[config.mk]
export PLATFORM = asap7
export DESIGN_NAME = product_accumulator_taint_track
export DESIGN_NICKNAME = d
export VERILOG_FILES = /design/src/rtl/multiplier_taint_pkg.sv /design/src/rtl/taint_carry_prop.sv /design/src/rtl/product_accumulator_taint_track.sv
export SDC_FILE = /design/constraint.sdc
export NUM_CORES = 1
export LEC_CHECK = 0
export ABC_CLOCK_PERIOD_IN_PS = 380
export BUFFER_PORTS_ARGS = -buffer_cell BUFx2_ASAP7_75t_R
export CAP_MARGIN = 10
export CORE_ASPECT_RATIO = 0.5
export CORE_MARGIN = 1.2
export CORE_UTILIZATION = 40
export CORNER = BC
export CTS_BUF_LIST = BUFx8_ASAP7_75t_R
export DETAILED_ROUTE_END_ITERATION = 12
export GPL_TIMING_DRIVEN = 0
export PLACE_DENSITY = 0.66
export SKIP_LAST_GASP = 1
export SYNTH_ARGS = -nofsm -noshare
export SYNTH_HDL_FRONTEND = slang
export SYNTH_SLANG_ARGS = --single-unit
[constraint.sdc]
# times in ps, capacitances in fF
create_clock -name clk -period 380 [get_ports clk]
set_input_delay 57 -clock clk [delete_from_list [all_inputs] [get_ports clk]]
set_output_delay 57 -clock clk [all_outputs]
set_load 2 [all_outputs]
[src/rtl/multiplier_taint_pkg.sv]
// Shared types and helpers for taint-tracked multiplier consumers.
// Holds the accumulator state encoding, guard-bit width derivation and the carry taint rule.
package multiplier_taint_pkg;

    typedef enum logic {
        ST_ACCUM = 1'b0,
        ST_EMIT  = 1'b1
    } acc_state_t;

    // Widest taint vector the prefix-OR helper handles.
    localparam int TAINT_MAX_W = 64;

    function automatic int acc_width(input int width, input int extra);
        return 2 * width + extra;
    endfunction

    // Bit idx of an adder result is tainted if any operand bit at or below it is,
    // since carries only ever move information upward.
    function automatic logic prefix_or_bit(input logic [TAINT_MAX_W-1:0] v, input int idx);
        logic r;
        r = 1'b0;
        for (int j = 0; j < TAINT_MAX_W; j++) begin
            if (j <= idx) begin
                r = r | v[j];
            end
        end
        return r;
    endfunction

endpackage

[src/rtl/taint_carry_prop.sv]
// Purpose: prefix-OR of a taint vector (carry taint of an adder), N <= 64.
// Latency: combinational.
// Backpressure: none.
module taint_carry_prop
    import multiplier_taint_pkg::*;
#(
    parameter int N = 10
) (
    input  logic [N-1:0] taint_in,
    output logic [N-1:0] taint_out
);

    logic [TAINT_MAX_W-1:0] taint_wide;

    assign taint_wide = TAINT_MAX_W'(taint_in);

    for (genvar i = 0; i < N; i++) begin : g_bit
        assign taint_out[i] = prefix_or_bit(taint_wide, i);
    end

endmodule

[src/rtl/product_accumulator_taint_track.sv]
// Purpose: sum COUNT multiplier products (one per productDone rising edge), with taint tracking.
// Latency: sum_valid rises the cycle after the COUNT-th pulse.
// Backpressure: sum held until out_ready; a product arriving while blocked is dropped and flagged.
module product_accumulator_taint_track
    import multiplier_taint_pkg::*;
#(
    parameter  int WIDTH     = 4,
    parameter  int COUNT     = 4,
    parameter  int ACC_EXTRA = 2,
    localparam int ACC_W     = acc_width(WIDTH, ACC_EXTRA)
) (
    input  logic               clk,
    input  logic               rst,
    input  logic [2*WIDTH-1:0] product,
    input  logic [2*WIDTH-1:0] product_t,
    input  logic               productDone,
    input  logic               productDone_t,
    input  logic               out_ready,
    input  logic               out_ready_t,
    output logic [ACC_W-1:0]   sum,
    output logic [ACC_W-1:0]   sum_t,
    output logic               sum_valid,
    output logic               sum_valid_t,
    output logic               drop_err,
    output logic               drop_err_t
);

    localparam int               CNT_W = (COUNT > 1) ? $clog2(COUNT) : 1;
    localparam logic [CNT_W-1:0] LAST  = CNT_W'(COUNT - 1);

    acc_state_t       state_q, state_d;
    logic [CNT_W-1:0] count_q, count_d;
    logic [ACC_W-1:0] acc_q, acc_d;
    logic             drop_q, drop_d;
    logic             done_prev_q;

    logic [ACC_W-1:0] acc_t_q, acc_t_d;
    logic             ctrl_t_q, done_prev_t_q, drop_t_q;

    logic             pulse, pulse_t, is_emit, handshake, ctrl_now, acc_we;
    logic [ACC_W-1:0] product_w, product_t_w, add_in_t, add_t;

    assign pulse       = productDone & ~done_prev_q;
    assign pulse_t     = productDone_t | done_prev_t_q;
    assign is_emit     = (state_q == ST_EMIT);
    assign handshake   = is_emit & out_ready;
    assign product_w   = ACC_W'(product);
    assign product_t_w = ACC_W'(product_t);

    // Any tainted decision input taints every write from this cycle onward,
    // including the one it steers right now.
    assign ctrl_now = ctrl_t_q | pulse_t | (is_emit & (out_ready_t | productDone_t));

    // On handshake+pulse the accumulator restarts from zero, so old taint is masked.
    assign add_in_t = (handshake ? '0 : acc_t_q) | product_t_w;

    taint_carry_prop #(.N(ACC_W)) u_carry_taint (
        .taint_in  (add_in_t),
        .taint_out (add_t)
    );

    always_comb begin
        state_d = state_q;
        count_d = count_q;
        acc_d   = acc_q;
        drop_d  = drop_q;
        acc_we  = 1'b0;
        case (state_q)
            ST_ACCUM: begin
                if (pulse) begin
                    acc_we = 1'b1;
                    acc_d  = acc_q + product_w;
                    if (count_q == LAST) begin
                        count_d = '0;
                        state_d = ST_EMIT;
                    end else begin
                        count_d = count_q + 1'b1;
                    end
                end
            end
            ST_EMIT: begin
                if (out_ready) begin
                    acc_we  = 1'b1;
                    acc_d   = '0;
                    count_d = '0;
                    state_d = ST_ACCUM;
                    if (pulse) begin
                        acc_d = product_w;
                        if (COUNT == 1) begin
                            state_d = ST_EMIT;
                        end else begin
                            count_d = CNT_W'(1);
                        end
                    end
                end else if (pulse) begin
                    drop_d = 1'b1;
                end
            end
            default: state_d = ST_ACCUM;
        endcase
    end

    always_comb begin
        acc_t_d = acc_t_q;
        if (acc_we) begin
            if (ctrl_now) begin
                acc_t_d = '1;
            end else if (pulse) begin
                acc_t_d = add_t;
            end else begin
                acc_t_d = '0;
            end
        end
    end

    always_ff @(posedge clk) begin
        if (rst) begin
            state_q     <= ST_ACCUM;
            count_q     <= '0;
            acc_q       <= '0;
            drop_q      <= 1'b0;
            done_prev_q <= 1'b1;
        end else begin
            state_q     <= state_d;
            count_q     <= count_d;
            acc_q       <= acc_d;
            drop_q      <= drop_d;
            done_prev_q <= productDone;
        end
    end

    always_ff @(posedge clk) begin
        if (rst) begin
            acc_t_q       <= '0;
            ctrl_t_q      <= 1'b0;
            done_prev_t_q <= 1'b0;
            drop_t_q      <= 1'b0;
        end else begin
            acc_t_q       <= acc_t_d;
            ctrl_t_q      <= ctrl_now;
            done_prev_t_q <= productDone_t;
            drop_t_q      <= drop_t_q | ctrl_t_q;
        end
    end

    assign sum         = acc_q;
    assign sum_t       = acc_t_q;
    assign sum_valid   = is_emit;
    assign sum_valid_t = ctrl_t_q;
    assign drop_err    = drop_q;
    assign drop_err_t  = ctrl_t_q | drop_t_q;

endmodule
* Word level (Yosys, flattened, before mapping)
Index checks and enable logic that the tools add are counted.
** Storage, ports and cells
- Memories :: 0
- Memory bits (writable) :: 0
- Bits in latches :: 0
- Flip-flop bits (word level) :: 28
- Bits in read-only memories :: 0
** Operators by class
- Multipliers :: 0
- Bitwise gates (word level) :: 21
- Reductions and logical operators :: 2
- $lt $le $gt $ge :: 0
- Muxes and demuxes :: 19
- Shift-type cells :: 0
- Equality and inequality tests :: 3
- Divide/modulo/power cells :: 0
- $add $sub $neg :: 2
** Operator list (count)
- 10-bit two-way mux :: 5
- 10-bit one-hot mux with 2 select lines :: 1
- 1-bit bitwise OR :: 14
- 10-bit by 8-bit adder with 10-bit output :: 1
- 10-bit by 8-bit bitwise OR with 10-bit output :: 1
- 8-bit two-way mux :: 1
- 1-bit two-way mux :: 6
- 2-bit two-way mux :: 3
- 2-bit inequality test, second input constant :: 2
- 1-bit one-hot mux with 2 select lines :: 2
- 2-bit one-hot mux with 2 select lines :: 1
- 1-bit AND :: 3
- 1-bit inverter :: 3
- 3-bit AND reduction :: 1
- 2-bit by 1-bit adder with 2-bit output, second input constant :: 1
- 2-bit == test, second input constant :: 1
- 2-bit AND reduction :: 1

* Longest topological paths before layout
Gate-level depths: netlist of run 1.
- Depth after elaboration :: 14
- Depth in mapped cells :: 11

* Cells and area by module
A second synthesis of run 1 with hierarchy kept.
** Unflattened totals
- Cell total of the unflattened synthesis :: 229
- Area total of the unflattened synthesis :: 27.381 µm²
** Modules (own cells, without submodules)
- product_accumulator_taint_track :: area an instance 26.054 µm², instances 1, cells each 217
- taint_carry_prop :: area an instance 1.327 µm², instances 1, cells each 12

* Worst setup path before layout of run 1
Ideal clock, no wire load.
- Kind :: register to register
- From :: register acc_q[1], in the netlist sum[1]
- To :: register acc_q[6], in the netlist sum[6]
- Buffers on the path :: 1
- Data arrival time :: 257.5 ps
- Stages on the path, launching flop included :: 12
- Setup time :: 15.4 ps
- Path slack :: 107.1 ps
- Path through :: DFFHQNx1 INVx2 AO222x2 OA211x2 BUFx6f FAx1 MAJx2 MAJx2 XNOR2x2 AO21x1 NAND2x1 AND4x1
** Between the ends
- Word-level cells in the longest chain between the ends :: 3
** Ends and longest elaborated chain
- start, declared :: line product_accumulator_taint_track.sv:33 : logic [ACC_W-1:0] acc_q, acc_d;
- start signal, assigned :: line product_accumulator_taint_track.sv:120 : acc_q <= '0;
- start signal, assigned :: line product_accumulator_taint_track.sv:126 : acc_q <= acc_d;
- 10-bit by 8-bit adder with 10-bit output :: line product_accumulator_taint_track.sv:72 : acc_d = acc_q + product_w;
- 10-bit two-way mux :: line product_accumulator_taint_track.sv:70 : if (pulse) begin
- 10-bit one-hot mux with 2 select lines :: line product_accumulator_taint_track.sv:68 : case (state_q)
Every way passes these cells. The select of a mux whose other input is x is not followed.
A chain may end at the register's enable or synchronous reset.

* Final worst setup path of run 1
Same ends and word-level chain as after synthesis.

==> key figures, run 1 <==
Routing
  – M3 WL: between 200 and 250 um
  – Avg WL per Cell: between 1.5 and 2 um
  – Post-route ant nets: 0
  – Top sig layer: M5
  – M2 WL: about 230 um
  – Routed vias/inst: slightly below 7
  – Drt initial violations: 28
  – Wire length on M4: 38 um
  – Via count: around 2000
  – First-pass DRT Iterations: 3
  – Routed WL: 547 um
  – DRC viols: 0

Placement
  – Placed cell areas: 30.3 sq um
  – IO Port Bufs: between 40 and 50
  – GP Congestion: ~0.52
  – HPWL Detailed: roughly 430 um

Pwr
  – PwrDens: 8310 nW/um^2
  – Max IR drop VDD: roughly 2.8 mV
  – LEAKAGE: slightly below 20 nW

Synthesis
  – Simple-gate share of the synthesized area: 0.186
  – Compound-gate portion of the synthesized area: 0.298
  – Syn Area/Cell: around 0.13 sq um
  – XOR/XNOR Fraction of Synth Area: 0.0556
  – Unique cell type count in the Yosys netlist: 41
  – Adder-Cell Fraction of Synth Area: 0.0309
  – Syn Nets: ~230
  – Largest family of logic cells by synthesized area: compound AO/OA/AOI/OAI gates
  – Register area share after synthesis: 0.314
  – Mapped cell area: roughly 26 sq um
  – Synth warn: 1
  – Post-synthesis cell count: between 200 and 250
  – Seq cells post-synth: 28

Setup path
  – Worst Setup End Kind: flop
  – Crit. Startpoint: sum[1]$_SDFFE_PP0P_
  – Worst Path Max Fanout: 4
  – Setup crit end: sum[6]$_SDFFE_PP0P_
  – Setup crit start kind: flop
  – Critical path arrival: just over 300 ps
  – Worst Setup Path Type: reg -> reg
  – Required time of the worst setup path: slightly above 400 ps
  – R2R cell count: 11
  – R2R Setup Slk: approximately 110 ps
  – R2r endpoint: sum[6]$_SDFFE_PP0P_
  – R2r startpoint: sum[1]$_SDFFE_PP0P_

Clock network
  – CTS buffer count: 3
  – Clock latency at the later pin of the worst-skew pair: between 30 and 40 ps
  – H-tree Lvls: 1
  – CTS root buffer: BUFx8
  – CTS Buffer Depth: 2
  – Post-CTS setup buffer count: 0
  – Post_cts resized: 0
  – Reg clk slew, reported paths: 16 ps
  – Hold_buf cts: 0
  – Clock sink count: 28
  – CTS tree: built

STA
  – Final Hold Viols: 0
  – Final setup fails: 0
  – Min Tclk post-route: ~270 ps
  – Setup_tns: 0 ps
  – Least-Margin Pin Slew: 44.9 ps
  – Peak Freq: approximately 3.6 GHz
  – Max-slew headroom: 0.860
  – Layout Skew: approximately 1.8 ps
  – Final max-slew violation count: 0
  – Period utilization: 0.721
  – RSZ-0062 raised after global routing: false

Final layout
  – Post-Layout Inst Area: between 30 and 40 sq um
  – Fin nets: between 200 and 300
  – Ratio of cells with drive above 1 in the final layout: 0.428
  – Antenna Cells: 0
  – P&R area growth vs syn: 18.9%
  – Multi-input gate area: roughly 15 sq um
  – Area occupied by registers: 8.16 sq um
  – Fill cells: 325

Floorplanning
  – # rows: 20
  – IO Pins: 46
  – Die extent in y: ~8.1 um
  – Die Footprint: around 110 sq um
  – Initial Utilization: 0.424
  – Area of the core: 61.2 sq um
  – Die X: approximately 14 um

Global routing
  – Number of global-route vias before repair: 1965
  – Largest net degree at the start of global routing: 17
  – First-pass GRT wire length: between 800 and 900 um
  – Grt total ovfl: 0
  – GRT Util Overall: 0.0601

Run status
  – Status: finished clean

Hold path
  – Hold Path Class: in -> reg
  – HP Start: productDone_t
  – Hold depth: 2

Job
  – Max-capacitance violation count: 0
routing by layer:
metal	global-route usage	vias up
M7	0	-
M6	0	0
M5	0.0212	0
M4	0.0206	29
M3	0.116	109
M2	0.135	1068
M1	-	785
cell families (layout without fill, tap and decap cells):
| group | after synthesis | count (layout) |
|---|---|---|
| buffers and inverters | 47 | 94 |
| AO/OA/AOI/OAI | 66 | 66 |
| flip-flops | 28 | 28 |
| AND/OR/NAND/NOR | 48 | 48 |
| adder cells (fa/ha/maj) | 5 | 5 |
| XOR/XNOR | 9 | 9 |
metrics by stage:
stage | std cells | total power (W) | hold WS (ps) | setup slack [ps] | utilization
finish | 290 | 0.000257 | 33.8 | 106 | 0.504
floorplan | 203 | 0.000168 | 39.0 | 107 | -
global placement | 286 | 0.000184 | 40.4 | 86.4 | 0.494
CTS | 290 | 0.000258 | 33.0 | 107 | 0.504
detailed placement | 286 | 0.000184 | 40.1 | 85.4 | 0.494
global route | 290 | 0.000262 | 33.0 | 96.8 | 0.504
how the worst min path moves through the flow:
stage | end | slack, ps
after floorplan | sum_t[4]$_SDFFE_PP0P_ | 39
after global placement | sum_t[4]$_SDFFE_PP0P_ | 40
after detailed placement | sum_t[6]$_SDFFE_PP0P_ | 40
after CTS | done_prev_t_q$_SDFF_PP0_ | 33
after global routing | done_prev_t_q$_SDFF_PP0_ | 33
final | done_prev_t_q$_SDFF_PP0_ | 34
flip-flops by register name, indices dropped and copies added, names as in the netlist:
name / cells
count_q: 2
sum_valid_t: 1
sum: 10
done_prev_t_q: 1
sum_t: 10
done_prev_q: 1
drop_t_q: 1
drop_err: 1
sum_valid: 1
cells in the mapped netlist (all sizes together):
cell,number,area share
AO222,1,0.0067
AOI211,7,0.047
AO221,3,0.017
DFFHQN,28,0.31
AND3,7,0.028
AO211,1,0.0090
MAJ,3,0.015
NOR2,3,0.010
OA211,8,0.036
OR3,4,0.013
BUF,11,0.048
AO21,23,0.077
AOI221,1,0.0079
OR2,2,0.0067
NOR3,1,0.0062
AOI22,1,0.0056
AND2,8,0.031
AO22,2,0.010
NAND2,16,0.054
OAI21,2,0.0090
FA,2,0.016
INV,36,0.067
OA21,9,0.035
AO32,3,0.013
XNOR2,6,0.037
XOR2,3,0.019
OAI22,1,0.0056
AND5,2,0.016
AND4,5,0.021
AOI21,4,0.018
layout make-up:
cell class,count,area share
multi-input combinational,128,0.480
sequential,28,0.265
timing repair buffer,43,0.102
inverter,36,0.0562
buffer,11,0.0402
tap,40,0.0378
clock buffer,3,0.0170
clock inverter,1,0.00236
where the power goes:
part / internal [W] / total, W / switching, W
clock network: 0.0000375 / 0.0000763 / 0.0000388
logic: 0.0000300 / 0.0000582 / 0.0000282
registers: 0.000117 / 0.000122 / 0.00000466
cells in the final DEF (no fill, tap or decap), types with 4 or more instances in the layout:
| cell type | synthesis | layout |
|---|---|---|
| AND3x1 | 6 | 6 |
| AOI211x1 | 7 | 7 |
| AOI21x1 | 4 | 4 |
| AO21x1 | 23 | 23 |
| NAND2x1 | 16 | 16 |
| XNOR2x2 | 6 | 6 |
| BUFx2 | 5 | 48 |
| OA21x2 | 9 | 9 |
| AND2x2 | 6 | 6 |
| INVx1 | 32 | 32 |
| OR3x1 | 4 | 4 |
| OA211x2 | 8 | 8 |
| DFFHQNx1 | 28 | 28 |
worst max-delay path, stage by stage (launching register included):
cell and delay, ps:
DFFHQNx1 48, INVx2 12, AO222x2 30, OA211x2 27
BUFx6f 14, FAx1 23, MAJx2 23, MAJx2 17
XNOR2x2 26, AO21x1 16, NAND2x1 8, AND4x1 22
No activity file was read; power rests on OpenSTA's default activity.
==> inputs of run 2 (changes only) <==
- ABC_AREA: default -> 1
- ABC_CLOCK_PERIOD_IN_PS: 380 -> 225
- PLACE_DENSITY: 0.66 -> 0.68
- clock period: 380 -> 225 ps (I/O delays scaled with it)
==> key figures, run 2 <==
Final layout
  – P&R area growth vs syn: 19.7%
  – Commonest cells after routing, fill and taps aside: 49 x BUFx2, 45 x INVx1, 27 x DFFHQNx1
  – Fin nets: 292
  – Commonest non-fill, non-tap cell in the layout: BUFx2
  – Fill cells: 351
  – Antenna Cells: 0
  – Ratio of cells with drive above 1 in the final layout: 0.390

Routing
  – Routed WL: ~500 um
  – Routed vias/inst: 6.34
  – Drt initial violations: 31
  – DRC viols: 0
  – First-pass DRT Iterations: 4
  – Via count: 1947
  – Post-route ant nets: 0
  – Avg WL per Cell: roughly 1.7 um

STA
  – Final setup fails: 0
  – Max-slew headroom: 0.831
  – Layout Skew: roughly 1.9 ps
  – Min Tclk post-route: around 220 ps
  – Least-Margin Pin Slew: approximately 54 ps
  – Final max-slew violation count: 0
  – Hold slack final: around 9.5 ps
  – Final Hold Viols: 0
  – Peak Freq: 4.59 GHz
  – Period utilization: 0.969
  – Post-route setup slack: roughly 7 ps

Clock network
  – CTS root buffer: BUFx8
  – Clock latency at the later pin of the worst-skew pair: approximately 36 ps
  – CTS buffer count: 3
  – CTS tree: built
  – H-tree Lvls: 1
  – Reg clk slew, reported paths: between 15 and 20 ps
  – Clock sink count: 28
  – CTS Buffer Depth: 2

Pwr
  – Max IR drop VDD: between 4 and 5 mV
  – LEAKAGE: 20.1 nW
  – PwrDens: 13900 nW/um^2

Setup path
  – R2R Setup Slk: roughly 7 ps
  – Worst Setup End Kind: flop
  – R2r startpoint: sum[1]$_SDFFE_PP0P_
  – Worst Path Max Fanout: 2
  – Setup crit start kind: flop
  – Critical path arrival: 253 ps
  – Worst Setup Path Type: reg -> reg
  – R2r endpoint: sum[6]$_SDFFE_PP0P_
  – Required time of the worst setup path: 260 ps
  – R2R cell count: 11

Run status
  – Status: finished clean

Synthesis
  – Post-synthesis cell count: 217
  – Syn Area/Cell: ~0.12 sq um
  – Synth warn: 1
  – Register area share after synthesis: 0.308
  – Area leader, netlist: DFFHQNx1
  – Synth Flop Type: DFFHQNx1
  – Syn Nets: 241
  – Synth top area cells: DFFHQNx1 31%, INVx1 7.6%, AO21x1 7.3%
  – Unique cell type count in the Yosys netlist: 33
  – Yosys top cell area share: 0.308
  – Seq cells post-synth: 28
  – Mapped cell area: approximately 26 sq um
  – Most frequent cells after synthesis: 46 x INVx1, 28 x DFFHQNx1, 22 x AO21x1
  – Count leader, synth: INVx1
  – Asr flop ratio synth: 0

Hold path
  – Hold endpoint: done_prev_t_q$_SDFF_PP0_
  – Hold Path Class: in -> reg
  – Hold depth: 3
  – HP Start: productDone_t

Floorplanning
  – Initial Utilization: 0.428
  – Area of the core: about 60 sq um
  – Die extent in y: approximately 8.2 um
  – # rows: 20
  – Die X: 13.9 um
  – Die Footprint: ~110 sq um
  – IO Pins: 46

Global routing
  – Grt total ovfl: 0
  – Largest net degree at the start of global routing: 17
  – First-pass GRT wire length: around 840 um
  – GRT Util Overall: 0.0559
  – Number of global-route vias before repair: approximately 1900

Placement
  – GP Congestion: between 0.5 and 0.6
  – IO Port Bufs: between 40 and 50
  – Pre-CTS WS: -9.23 ps
  – HPWL Detailed: between 400 and 500 um

Job
  – Max-capacitance violation count: 0
==> run 2: worst max path at each step <==
stage	start	to	slack, ps	cells after the start
final	sum[1]$_SDFFE_PP0P_	sum[6]$_SDFFE_PP0P_	7	11
after detailed placement	product[0]	sum[6]$_SDFFE_PP0P_	-9	13
after global placement	product[0]	sum[6]$_SDFFE_PP0P_	-8	13
after global routing	sum[1]$_SDFFE_PP0P_	sum[6]$_SDFFE_PP0P_	-0.2	11
after CTS	sum[1]$_SDFFE_PP0P_	sum[6]$_SDFFE_PP0P_	0.7	11
after floorplan	sum[1]$_SDFFE_PP0P_	sum[6]$_SDFFE_PP0P_	0.4	11
==> run 2: critical path: stages, from the launching register on <==
cell,delay (ps)
DFFHQNx2,46
BUFx6f,16
AOI22x1,8
NAND2x1,17
NAND2x1,11
FAx1,24
INVx1,13
AO21x1,20
OAI21x1,7
XOR2x2,26
NOR2x1,7
OA211x2,22
==> run 2: kinds of logic (layout without fill, tap and decap cells) <==
group | after synthesis | after routing | synth area share
AND/OR/NAND/NOR | 54 | 54 | 0.229
flip-flops | 28 | 28 | 0.308
XOR/XNOR | 9 | 9 | 0.0545
buffers and inverters | 53 | 103 | 0.0991
AO/OA/AOI/OAI | 69 | 69 | 0.284
adder cells (fa/ha/maj) | 4 | 4 | 0.0253
==> run 2: what timing repair did <==
action	4_1_cts	5_1_grt
setup endpoints to repair	0	1
hold buffers	0	0
setup buffers	0	1
resized for setup	0	1
==> run 2: routing by layer <==
layer	global-route usage	wire length, um	up-vias
M1	-	-	791
M2	0.130	210	1021
M3	0.104	223	104
M4	0.0177	40	31
M5	0.0229	33	0
M6	0	0	0
M7	0	0	-
==> run 2: layout make-up <==
| class | count | area [sq um] | area share |
|---|---|---|---|
| timing repair buffer | 46 | 3.43 | 0.108 |
| clock buffer | 3 | 0.525 | 0.0166 |
| sequential | 28 | 8.18 | 0.258 |
| clock inverter | 1 | 0.0729 | 0.00230 |
| tap | 40 | 1.17 | 0.0368 |
| buffer | 6 | 0.525 | 0.0166 |
| inverter | 47 | 2.11 | 0.0667 |
| multi-input combinational | 136 | 15.7 | 0.495 |
==> run 2: where the power goes <==
| part | switching (W) | internal [W] |
|---|---|---|
| Sequential | 0.00000700 | 0.000198 |
| Combinational | 0.0000547 | 0.0000530 |
| Clock | 0.0000629 | 0.0000633 |
==> run 2: per-stage QoR <==
step	power [W]	std cells	cell area, sq um	util	setup TNS [ps]
floorplan	0.000292	217	26.5	-	0
global placement	0.000317	302	30.9	0.500	-7.76
detailed placement	0.000318	302	30.9	0.500	-9.23
CTS	0.000442	306	31.5	0.510	0
global route	0.000453	307	31.7	0.513	-0.241
finish	0.000439	307	31.7	0.513	0
